`src/rtl/dataplane_axil_regs.sv`:
```
// rtl/dataplane_axil_regs.sv - AXI4-Lite responder for the dataplane control/status register file
// Optional feature macro: DATAPLANE_AXIL_SLVERR_EN (SLVERR + 0xDEADBEEF on unmapped accesses)
module dataplane_axil_regs #(
  parameter int          ADDR_WIDTH = 32,
  parameter logic [31:0] ID_VALUE   = 32'hD47A_0001
) (
  input  logic                  clk,
  input  logic                  rst,
  input  logic [ADDR_WIDTH-1:0] s_axi_awaddr,
  input  logic                  s_axi_awvalid,
  output logic                  s_axi_awready,
  input  logic [31:0]           s_axi_wdata,
  input  logic [3:0]            s_axi_wstrb,
  input  logic                  s_axi_wvalid,
  output logic                  s_axi_wready,
  output logic [1:0]            s_axi_bresp,
  output logic                  s_axi_bvalid,
  input  logic                  s_axi_bready,
  input  logic [ADDR_WIDTH-1:0] s_axi_araddr,
  input  logic                  s_axi_arvalid,
  output logic                  s_axi_arready,
  output logic [31:0]           s_axi_rdata,
  output logic [1:0]            s_axi_rresp,
  output logic                  s_axi_rvalid,
  input  logic                  s_axi_rready,
  output logic [31:0]           ctrl_o,
  input  logic [31:0]           status_i
);

  localparam int WA = ADDR_WIDTH - 2;
  localparam logic [WA-1:0] A_ID      = WA'(0);
  localparam logic [WA-1:0] A_CTRL    = WA'(1);
  localparam logic [WA-1:0] A_STATUS  = WA'(2);
  localparam logic [WA-1:0] A_WCOUNT  = WA'(3);
  localparam logic [WA-1:0] A_SCRATCH = {WA{1'b1}};
  localparam logic [1:0]    RESP_OKAY = 2'b00;

`ifdef DATAPLANE_AXIL_SLVERR_EN
  localparam logic [1:0]  UNMAPPED_RESP  = 2'b10;
  localparam logic [31:0] UNMAPPED_RDATA = 32'hDEAD_BEEF;
`else
  localparam logic [1:0]  UNMAPPED_RESP  = 2'b00;
  localparam logic [31:0] UNMAPPED_RDATA = 32'h0000_0000;
`endif

  typedef enum logic {W_IDLE, W_RESP} w_state_t;
  typedef enum logic {R_IDLE, R_DATA} r_state_t;

  w_state_t       w_state_q, w_state_d;
  r_state_t       r_state_q, r_state_d;
  logic           aw_have_q, aw_have_d;
  logic           w_have_q, w_have_d;
  logic [WA-1:0]  awaddr_q, awaddr_d;
  logic [31:0]    wdata_q, wdata_d;
  logic [3:0]     wstrb_q, wstrb_d;
  logic           awready_q, awready_d;
  logic           wready_q, wready_d;
  logic [1:0]     bresp_q, bresp_d;
  logic [31:0]    ctrl_q, ctrl_d;
  logic [31:0]    scratch_q, scratch_d;
  logic [31:0]    wcount_q, wcount_d;
  logic           arready_q, arready_d;
  logic [31:0]    rdata_q, rdata_d;
  logic [1:0]     rresp_q, rresp_d;

  logic          aw_hs, w_hs, ar_hs;
  logic [WA-1:0] ar_word;
  logic          unused_addr_lsbs;

  assign aw_hs   = s_axi_awvalid && awready_q;
  assign w_hs    = s_axi_wvalid && wready_q;
  assign ar_hs   = s_axi_arvalid && arready_q;
  assign ar_word = s_axi_araddr[ADDR_WIDTH-1:2];
  assign unused_addr_lsbs = ^{s_axi_awaddr[1:0], s_axi_araddr[1:0]};

  function automatic logic [31:0] merge_bytes(input logic [31:0] old_v, input logic [31:0] new_v,
                                              input logic [3:0] strb);
    logic [31:0] r;
    r = old_v;
    for (int i = 0; i < 4; i++) begin
      if (strb[i]) r[8*i +: 8] = new_v[8*i +: 8];
    end
    return r;
  endfunction

  // Write channel: AW and W are captured independently; commit happens one edge after both are held.
  always_comb begin
    w_state_d = w_state_q;
    aw_have_d = aw_have_q;
    w_have_d  = w_have_q;
    awaddr_d  = awaddr_q;
    wdata_d   = wdata_q;
    wstrb_d   = wstrb_q;
    awready_d = awready_q;
    wready_d  = wready_q;
    bresp_d   = bresp_q;
    ctrl_d    = ctrl_q;
    scratch_d = scratch_q;
    wcount_d  = wcount_q;
    case (w_state_q)
      W_IDLE: begin
        if (aw_have_q && w_have_q) begin
          w_state_d = W_RESP;
          aw_have_d = 1'b0;
          w_have_d  = 1'b0;
          awready_d = 1'b0;
          wready_d  = 1'b0;
          if (awaddr_q == A_CTRL) begin
            ctrl_d   = merge_bytes(ctrl_q, wdata_q, wstrb_q);
            wcount_d = wcount_q + 32'd1;
            bresp_d  = RESP_OKAY;
          end else if (awaddr_q == A_SCRATCH) begin
            scratch_d = merge_bytes(scratch_q, wdata_q, wstrb_q);
            wcount_d  = wcount_q + 32'd1;
            bresp_d   = RESP_OKAY;
          end else if (awaddr_q == A_ID || awaddr_q == A_STATUS || awaddr_q == A_WCOUNT) begin
            bresp_d = RESP_OKAY;
          end else begin
            bresp_d = UNMAPPED_RESP;
          end
        end else begin
          if (aw_hs) begin
            aw_have_d = 1'b1;
            awaddr_d  = s_axi_awaddr[ADDR_WIDTH-1:2];
            awready_d = 1'b0;
          end else if (!aw_have_q) begin
            awready_d = 1'b1;
          end
          if (w_hs) begin
            w_have_d = 1'b1;
            wdata_d  = s_axi_wdata;
            wstrb_d  = s_axi_wstrb;
            wready_d = 1'b0;
          end else if (!w_have_q) begin
            wready_d = 1'b1;
          end
        end
      end
      W_RESP: begin
        if (s_axi_bready) begin
          w_state_d = W_IDLE;
          awready_d = 1'b1;
          wready_d  = 1'b1;
        end
      end
      default: w_state_d = W_IDLE;
    endcase
  end

  // Read channel: data is sampled from the current (pre-commit) register values at the AR handshake.
  always_comb begin
    r_state_d = r_state_q;
    arready_d = arready_q;
    rdata_d   = rdata_q;
    rresp_d   = rresp_q;
    case (r_state_q)
      R_IDLE: begin
        if (ar_hs) begin
          r_state_d = R_DATA;
          arready_d = 1'b0;
          rresp_d   = RESP_OKAY;
          if (ar_word == A_ID)           rdata_d = ID_VALUE;
          else if (ar_word == A_CTRL)    rdata_d = ctrl_q;
          else if (ar_word == A_STATUS)  rdata_d = status_i;
          else if (ar_word == A_WCOUNT)  rdata_d = wcount_q;
          else if (ar_word == A_SCRATCH) rdata_d = scratch_q;
          else begin
            rdata_d = UNMAPPED_RDATA;
            rresp_d = UNMAPPED_RESP;
          end
        end else begin
          arready_d = 1'b1;
        end
      end
      R_DATA: begin
        if (s_axi_rready) begin
          r_state_d = R_IDLE;
          arready_d = 1'b1;
        end
      end
      default: r_state_d = R_IDLE;
    endcase
  end

  always_ff @(posedge clk or posedge rst) begin
    if (rst) begin
      w_state_q <= W_IDLE;
      r_state_q <= R_IDLE;
      aw_have_q <= 1'b0;
      w_have_q  <= 1'b0;
      awaddr_q  <= '0;
      wdata_q   <= '0;
      wstrb_q   <= '0;
      awready_q <= 1'b0;
      wready_q  <= 1'b0;
      bresp_q   <= 2'b00;
      ctrl_q    <= '0;
      scratch_q <= '0;
      wcount_q  <= '0;
      arready_q <= 1'b0;
      rdata_q   <= '0;
      rresp_q   <= 2'b00;
    end else begin
      w_state_q <= w_state_d;
      r_state_q <= r_state_d;
      aw_have_q <= aw_have_d;
      w_have_q  <= w_have_d;
      awaddr_q  <= awaddr_d;
      wdata_q   <= wdata_d;
      wstrb_q   <= wstrb_d;
      awready_q <= awready_d;
      wready_q  <= wready_d;
      bresp_q   <= bresp_d;
      ctrl_q    <= ctrl_d;
      scratch_q <= scratch_d;
      wcount_q  <= wcount_d;
      arready_q <= arready_d;
      rdata_q   <= rdata_d;
      rresp_q   <= rresp_d;
    end
  end

  assign s_axi_awready = awready_q;
  assign s_axi_wready  = wready_q;
  assign s_axi_bvalid  = (w_state_q == W_RESP);
  assign s_axi_bresp   = bresp_q;
  assign s_axi_arready = arready_q;
  assign s_axi_rvalid  = (r_state_q == R_DATA);
  assign s_axi_rdata   = rdata_q;
  assign s_axi_rresp   = rresp_q;
  assign ctrl_o        = ctrl_q;

endmodule

```
`config.mk`:
```
export PLATFORM = asap7
export DESIGN_NAME = dataplane_axil_regs
export DESIGN_NICKNAME = d
export VERILOG_FILES = /design/src/rtl/dataplane_axil_regs.sv
export SDC_FILE = /design/constraint.sdc
export NUM_CORES = 1
export LEC_CHECK = 0
export ABC_AREA = 1
export BUFFER_PORTS_ARGS = -buffer_cell BUFx2_ASAP7_75t_R
export CAP_MARGIN = 30
export CORE_UTILIZATION = 31
export CORNER = TC
export DETAILED_ROUTE_END_ITERATION = 7
export GPL_ROUTABILITY_DRIVEN = 0
export PLACE_DENSITY = 0.61
export SETUP_SLACK_MARGIN = 30.0
export SKIP_CTS_REPAIR_TIMING = 1
export SYNTH_ARGS = -nofsm -noshare
export SYNTH_HDL_FRONTEND = slang
export SYNTH_SLANG_ARGS = --single-unit
```
`constraint.sdc`:
```
# times in ps, capacitances in fF
create_clock -name clk -period 635 [get_ports clk]
set_input_delay 0 -clock clk [delete_from_list [all_inputs] [get_ports clk]]
set_output_delay 0 -clock clk [all_outputs]
set_load 3 [all_outputs]
```
Word-level counts from Yosys, hierarchy flattened. Index checks and enable logic that the tools add are counted.

Equality and inequality tests: 10. $add $sub $neg: 1. Multiplexer cells: 29. Reductions and logical operators: 24. Bitwise logic cells: 4.

Operators with widths (count): 32-bit two-way mux (7); 30-bit by 1-bit == test with 1-bit output, second input constant (2); 30-bit by 2-bit == test with 1-bit output, second input constant (2); 30-bit == test, second input constant (2); 32-bit by 1-bit adder with 32-bit output, second input constant (1); 30-bit logical NOT (1); 5-bit AND reduction (4); 1-bit two-way mux (17); 4-bit AND reduction (4); 1-bit case mux with 2 select lines (5); 2-bit AND reduction (5); 3-bit AND reduction (3); 4-bit != test, second input constant (2); 2-bit nonzero test (3); 1-bit logical AND (4); 2-bit != test, second input constant (2); 1-bit inverter (4).

Bits in registers: 201. Word-level logic and storage cells: 88. Bits of input ports: 139. Output and inout bits: 73.

Depth between registers and ports, before layout. Gate-level depths: netlist of run 1.

Depth in word-level cells: 6. Mapped depth: 10. Mapped depth without buffers: 10.

Least setup slack after synthesis of run 1. No wires, ideal clock.

Path kind: register -> register. From: reg wcount_q[0]. To: reg wcount_q[24]. Period minus slack after synthesis: 299.2 ps. Library setup time: 20.9 ps. Stages on the path, launching flop included: 11. Path slack: 335.8 ps. Data required time: 614.1 ps. Buffers on the path: 0. Arrival: 278.3 ps. Cell sequence: DFFASRHQNx1 > NOR2x2 > NAND3x1 > NOR2x2 > AND2x4 > NAND2x2 > NOR2x1 > INVx1 > NOR2x1 > AND2x2 > NOR2x2.

Word-level cells in the longest chain between the ends: 3.

RTL lines: start, declared (line 61) `logic [31:0] wcount_q, wcount_d;`; start signal, assigned (line 216) `wcount_q <= wcount_d;`; 32-bit by 1-bit adder with 32-bit output * (line 110, 114); 32-bit two-way mux (line 112) `end else if (awaddr_q == A_SCRATCH) begin`; 32-bit two-way mux * (line 108) `if (awaddr_q == A_CTRL) begin`.

Every way passes the cells marked *; elsewhere a longest branch is shown, timed or not. The select of a mux whose other input is x is not followed. A chain may end at the register's enable or synchronous reset.

Worst setup path in the final report of run 1.
From: reg w_state_q (netlist: s_axi_bvalid). To: reg wcount_q[11].

Word-level cells in the longest chain between the ends: 2.

RTL lines: start, declared (line 49) `w_state_t w_state_q, w_state_d;`; start signal, assigned (line 204) `w_state_q <= w_state_d;`; 1-bit inverter (no source line); 3-bit AND reduction (no source line).

No other way between the ends.

==> results of run 1 <==
[synth_stat cells (all sizes together)]
master     number
OA21            9
NOR3            9
AND5            1
INV           181
OR3            13
XNOR2           5
AO21           87
AND3           19
NAND2         112
NAND3          26
DFFASRHQN     201
BUF            70
AND2           29
OR2             6
OR4            43
OAI21         170
NOR2          155
TIELO           1
XOR2           21
AND4           23
AOI21          43
TIEHI           1
AO32            2
[worst max-delay path, stage by stage (launching register included)]
cell and delay, ps:
DFFASRHQNx1 73, INVx3 18, OR3x1 30, BUFx3 40, INVx1 37, OAI21x1 17, BUFx3 45, INVx2 79
NAND2x1 20, XOR2x2 37
[state kept, by name (all words and copies together), names as in the netlist, 4 cells and up]
| name | cells |
|---|---|
| ctrl_o | 32 |
| wcount_q | 32 |
| s_axi_rdata | 32 |
| wstrb_q | 4 |
| awaddr_q | 30 |
| wdata_q | 32 |
| scratch_q | 32 |
[path summary, 6_finish.rpt]
kind,start,endpoint,slack [ps]
max,s_axi_bvalid,wcount_q[11],205
min,s_axi_wdata[23],wdata_q[23],-13
max reg2reg,s_axi_bvalid,wcount_q[11],205
min reg2reg,ctrl_o[21],ctrl_o[21],56
max in group asynchronous,rst,s_axi_rdata[11],547
min in group asynchronous,rst,wcount_q[27],4
[logic make-up (layout without fill, tap and decap cells)]
group	Yosys count	in the layout
AND/OR/NAND/NOR	436	436
flip-flops	201	201
AO/OA/AOI/OAI	311	311
buffers and inverters	251	780
other	2	205
XOR/XNOR	26	26
[final cells by class]
| class | instances | area [sq um] |
|---|---|---|
| fill | 2635 | 316 |
| multi-input combinational | 773 | 80.2 |
| sequential | 201 | 76.2 |
| timing repair buffer | 575 | 42.4 |
| tie | 205 | 8.97 |
| inverter | 181 | 8.03 |
| tap | 172 | 5.02 |
| clock buffer | 18 | 4.83 |
| clock inverter | 6 | 0.875 |
[power by group]
| part | switching (mW) | internal (mW) |
|---|---|---|
| Sequential | 0.0988 | 0.383 |
| Clock | 0.147 | 0.166 |
| Combinational | 0.224 | 0.236 |
[layer usage]
layer	GRT usage [%]	up-vias
M7	0	-
M6	0	0
M5	1.95	0
M4	1.57	171
M3	14.6	598
M2	17.1	7208
M1	-	5192
==> flow_results.org, run 1 <==
** Global routing
- First-pass GRT wire length :: 5.99 mm
- Global routing finished with a remaining overflow of 0.
- The via count of the first global-routing pass was 11000.
- Entering global routing, the biggest net connects 87 pins.
- Overall track demand over capacity in global routing :: 7.21%

** Clock tree
- Clock net sink count :: 201
- Latest clock arrival within the worst-skew pair :: 84 ps
- Max Root-Sink Buffers :: 3
- TritonCTS clock tree :: done
- CTS built an H-tree with a depth of 1.
- TritonCTS created 14 clock buffers.
- The cell sitting at the root of the clock tree is a BUFx8.
- After clock tree synthesis, the clock-pin slew on the worst setup and hold paths is 22 ps.

** Power and ir drop
- The design draws around 1.3 mW.
- P_leak :: 169 nW
- For this design the ratio of total power to cell area is 5550 nW/um^2.
- Largest voltage drop on the vdd net :: approximately 2400 uV

** Status
- The flow ran to the end, but the final reports show violations.
- Failing checks :: negative hold slack

** Synth
- Summing the areas of all and, or, nand and nor instances in the mapped netlist gives 24.9% of the synthesized area.
- Flip-flop and latch count after synthesis :: between 200 and 250
- By area the synthesized netlist is led by DFFASRHQNx1 (45%), OAI21x1 (12%), NOR2x1 (7.6%).
- After Yosys synthesis, XOR and XNOR cells account for 2.46% of the synthesized area.
- The synthesized netlist devotes 0% of its cell area to adder and majority cells.
- Cells after synthesis :: 1227
- Part of the Yosys area used for sequential elements :: 44.7%
- The cell area that synthesis handed to floorplanning was about 170 sq um.
- Synthesis instantiated 34 different standard cells from the library.
- After synthesis, the largest family of logic cells by area is simple AND/OR/NAND/NOR gates.
- Total of warnings raised by yosys :: 1
- Mean area per synthesized cell :: 0.139 sq um
- The synthesized design spends more area on one cell type than any other, namely DFFASRHQNx1.
- Top cell type's share of synthesized area :: 44.7%
- Complex-gate fraction of the synthesized area :: 19.7%

** Die
- between 200 and 250 I/O pins were placed.
- The die is 25.4 um tall.
- The core region is 543 sq um.
- Effective utilization at floorplan :: 31.4%
- The die covers about 650 sq um.
- Die width :: 25.4 um
- Site row count :: 86

** STA
- Worst hold slack after final layout :: -13.1 ps
- The worst pin sits at a relative slew slack of between 20% and 30%.
- The final hold violation count is 27.
- Slew Viols, Final :: 0
- Counting I/O delays and the setup requirement, the final critical path takes 430 ps.
- After routing, the total negative slack on setup checks comes to 0 ps.
- Setup violations remaining at the end of the flow were counted as 0.
- For the pin with the worst max-slew slack, the measured transition is approximately 240 ps.
- In the finished design, the share of the clock period the worst path needs comes to roughly 68%.
- Post-route setup slack :: 205 ps
- For this run, the top clock speed supported by timing is ~2300 MHz.
- Worst clock skew :: 8.28 ps
- Setup repair after global routing missed its margin :: false

** Layout
- Relative to the synthesized area, the layout overhead comes to 32.9%.
- At the end of the flow the core is filled with cells to 41.7%.
- Antenna diodes :: 0
- For this run, the number of standard cells in the final layout without fillers is 2131.
- The net count of the finished layout is 2090.
- Most common cell after layout, fill and taps aside :: BUFx2
- Share of final-layout standard cells stronger than drive strength 1 :: 34.8%
- Summing all non-filler instances in the final layout gives an area of 226 sq um.
- The top cell types in the final layout, fill and taps aside, are BUFx2 (559), DFFASRHQNx1 (201), TIEHIx1 (201).

** Detailed routing
- After the first detailed-routing iteration, the DRC count stood at roughly 260.
- Total vias in the final route :: 13200
- Wire length the detailed router placed on M2 :: 1.63 mm
- After detailed routing, no signal wire sits above M5.
- Detailed-routing iteration count for the pre-antenna-repair pass :: 4
- After detailed routing, the average wire length per cell comes to 1.96 um.
- Wire segments on M4 add up to 275 um in the final route.
- Total Routed Length :: 4.17 mm
- After detailed routing, the number of remaining DRC violations is 0.
- In the routed layout, each cell is associated on average with a via count of 6.18.
- Summed over all nets, wire length on M3 after detailed routing comes to 2.10 mm.
- Count of nets left with antenna violations after detail routing :: 0

** Critical path
- Nature of the critical path endpoint :: flop
- CP required :: 701 ps
- Data on the critical path arrives at its endpoint at 495 ps.
- Logic depth of the worst register-to-register path :: 9
- STA classifies the critical path startpoint as a flop.
- Maximum fanout along the worst path :: 30
- The worst setup path is of the flop to flop kind.

** Placed design
- Post-placement cell area :: 195 sq um
- Post-DP HPWL :: between 3 and 4 mm
- After detailed placement, the design holds a cell count of 1751.
- Pre-CTS worst setup slack :: 206 ps
- The count of buffers added on input and output ports is 203.

** Min path
- Counting instances, the worst hold path has a depth of 5.
- In this run the worst hold path is classified as input port to flop.

** Job
- The tool flagged a number of max-cap violations equal to 0.
(Power assumes the default switching activity.)
==> inputs of run 2 (changes only) <==
- PLACE_DENSITY: 0.61 -> 0.62
- clock period: 635 -> 360 ps (I/O delays scaled with it)
==> run 2 against run 1 <==
Effect of this change:
- the run still ends with negative hold slack unresolved
- worst setup slack worse by 170 ps
- largest cell class unchanged
- sequential power is 71% higher
- flip-flop and latch count stayed put
- register-to-register slack worse by 170 ps
- critical path type unchanged
- wire length is 1.7% higher
==> flow_results.org, run 2 (synthesized netlist as in run 1, its figures left out) <==
** Critical path
- The critical path is of the flop to flop type.
- Crit path largest cell delay :: 77 ps (-2 ps)
- The maximum fanout count along the critical path is 28 (-6.7%).
- In this run the critical register-to-register path is launched from awaddr_q[13].
- Counting stages on the worst path, the most repeated cell is AND2x2.
- Critical-path top delay cell :: DFFASRHQNx1
- The worst setup path is launched from a flop.
- The worst setup path is captured at a flop.
- Number of buffers and inverters on the critical path :: 1 (-4)
- The data required time at the worst endpoint came to 419 ps (-282 ps).
- Traced cell by cell, the critical path runs through AND2x2 -> AND2x2 -> NAND2x1 -> NOR2x2 -> OAI21x1 -> BUFx6f -> NOR2x1 -> AND2x2 -> NOR2x2.
- Worst Setup SP :: awaddr_q[13]
- The data arrival time of the critical path is 381 ps (-114 ps).
- Grouping stages by cell kind, the critical path spends the most delay in simple AND/OR/NAND/NOR gates.

** Power and ir drop
- The net switching share of the total power is 37.7% (+0.23 points).
- The net switching power came to 0.820 mW (+74%).
- The leakage power came to 173 nW (+2.2%).
- Clock Power Share :: 22.6% (-2.4 points)
- The share of power burned in registers was 38.0% (-0.4 points).
- Power density over the cells :: 9540 nW/um^2 (+72%)
- The final total power came to 2.18 mW (+73%).
- The internal power contribution was 1.36 mW (+73%).
- Largest voltage drop on the vdd net :: 4140 uV (+74%)
- The logic gate share of total power came to 39.4% (+2.7 points).

** Layout
- Fill count :: 2613 (-0.83%)
- Most common cell after layout, fill and taps aside :: BUFx2
- Synth-to-layout area growth :: 33.9%
- The core utilization of the finished layout came to 42.0% (+0.31 points).
- In the layout the commonest cells are BUFx2 (564), DFFASRHQNx1 (201), TIEHIx1 (201).
- The number of inserted diodes was 0 (unchanged).
- Final std cell area, no fill :: 228 sq um (+0.74%)
- Count of placed standard cells in the final layout, fillers left out :: 2150 (+0.89%)
- Number of nets in the finished design :: 2111 (+1.0%)
- The share of layout cells above drive strength 1 is 35.4% (+0.63 points).

** Die
- Site row count :: 86 (unchanged)
- IO Count :: 212 (unchanged)
- Placeable Area :: 543 sq um (unchanged)
- Die Area :: 647 sq um (unchanged)
- Effective utilization at floorplan :: 31.4% (unchanged)
- Die Y-Extent :: 25.4 um (unchanged)
- The die span in x was 25.4 um (unchanged).

** STA
- The post-route clock period utilization was 89.5% (+22 points).
- The max-slew violation count was 0 (unchanged).
- The final hold violation count is 20 (-26%).
- The headroom to the max-slew limit was 48.6% (+25 points).
- The clock period minus final worst setup slack was 322 ps (-107 ps).
- The total negative slack for setup checks was 0 ps (unchanged).
- Worst clock skew :: 6.91 ps (-1.37 ps)
- Worst Tran Pin Value :: 165 ps (-78.4 ps)
- The worst hold slack across all endpoints came to -8.94 ps (+4.16 ps).
- The maximum operating frequency was 3100 MHz (+33%).
- Count of final setup violators :: 0 (unchanged)
- Setup repair after global routing missed its margin :: true

** Detailed routing
- Routed length on M3 :: 2.16 mm (+2.9%)
- Wire length the detailed router placed on M2 :: 1.62 mm (-0.61%)
- The length of routed M4 wiring was 288 um (+4.7%).
- The via total after detailed routing came to 13500 (+2.6%).
- The total length of routed wires was 4.24 mm (+1.7%).
- The DRC violation count after routing was 0 (unchanged).
- Detailed-routing iteration count for the pre-antenna-repair pass :: 4 (unchanged)
- Count of nets left with antenna violations after detail routing :: 0 (unchanged)
- Number of vias per cell after detailed routing :: 6.28 (+1.7%)
- In this run the top signal layer used is M5.
- Post-detailed-route wirelength per cell :: 1.97 um (+0.80%)
- Initial detailed-routing violation count :: 245 (-4.3%)

** Clock tree
- The insertion delay to the later sink of the worst-skew pair is 80 ps (-3 ps).
- Max Root-Sink Buffers :: 3 (unchanged)
- CTS clock-pin slew for the worst setup and hold paths :: 17 ps (-6 ps)
- Total clock buffers created by CTS :: 13 (-1)
- Clock net sink count :: 201 (unchanged)
- TritonCTS built the clock tree.
- In this run the clock root is driven by a BUFx8.
- Depth of the CTS H-tree :: 1 (unchanged)

** Global routing
- First-pass GRT wire length :: 6.00 mm (+0.17%)
- The pin count of the biggest net entering global routing is 90 (+3.4%).
- Vias in the first global route :: 10900 (-0.67%)
- The global route total overflow came to 0 (unchanged).
- Overall track demand over capacity in global routing :: 7.24% (+0.024 points)

** Placed design
- The total placed instance area came to 197 sq um (+0.94%).
- The count of input and output buffers came to 203 (unchanged).
- Cell count after placement :: 1765 (+0.80%)
- Post-DP HPWL :: 3.08 mm (+2.4%)

** Min path
- Start point of the worst min-delay path :: s_axi_wdata[28]
- Min-delay worst type :: input port to flop

** Status
- The flow ran to the end, but the final reports show violations.
- Failing checks :: negative hold slack

** Job
- Count of maximum capacitance violations :: 0 (unchanged)
[run 2: cell types whose count changed in the layout (fill, tap and decap cells not counted), sizes merged]
| cell | change |
|---|---|
| BUF | +21 |
| INV | -2 |
[run 2: stage by stage]
stage	hold WS [ps]	setup WS [ps]
2_1_floorplan	7.90	60.8
3_3_place_gp	24.5	23.4
3_5_place_dp	24.8	21.2
4_1_cts	-64.0	19.0
5_1_grt	-11.2	26.0
6_report	-8.94	37.8
[run 2: worst register-to-register path: cells and delay by family (launching register included)]
family	cells	stage delay [ps]
AO/OA/AOI/OAI	1	26
buffers and inverters	1	40
flip-flops	1	77
AND/OR/NAND/NOR	7	158
[run 2: worst paths after layout]
| kind | end | slack (ps) | depth (start not counted) |
|---|---|---|---|
| worst min register to register | scratch_q[16] | 56 | 1 |
| min in group asynchronous | scratch_q[1] | 11 | 6 |
| worst max-delay path | wcount_q[24] | 38 | 9 |
| max in group asynchronous | scratch_q[0] | 223 | 7 |
| worst max register to register | wcount_q[24] | 38 | 9 |
| worst min-delay path | wdata_q[28] | -9 | 5 |
[run 2: power groups by stage]
| stage | combinational (mW) | sequential (mW) | clock [mW] |
|---|---|---|---|
| floorplan | 0.554 | 0.807 | 0 |
| global placement | 0.641 | 0.833 | 0 |
| detailed placement | 0.645 | 0.835 | 0 |
| CTS | 0.648 | 0.824 | 0.496 |
| global route | 0.899 | 0.835 | 0.517 |
| finish | 0.858 | 0.826 | 0.492 |
[run 2: area by class of cell]
cell class | instances | area [sq um] | area share, %
multi-input cells | 773 | 80.2 | 35.1
repair buffers | 597 | 44.9 | 19.7
well taps | 172 | 5.02 | 2.20
tie cells | 205 | 8.97 | 3.93
inverters | 181 | 8.06 | 3.53
clock buffers | 17 | 4.26 | 1.87
flip-flops and latches | 201 | 76.2 | 33.4
clock inverters | 4 | 0.569 | 0.249
[run 2: routing by layer]
layer | vias to the layer above | track usage, %
M2 | 7455 | 16.9
M6 | 0 | 0
M1 | 5231 | -
M7 | - | 0
M5 | 0 | 2.22
M3 | 661 | 14.5
M4 | 164 | 1.77
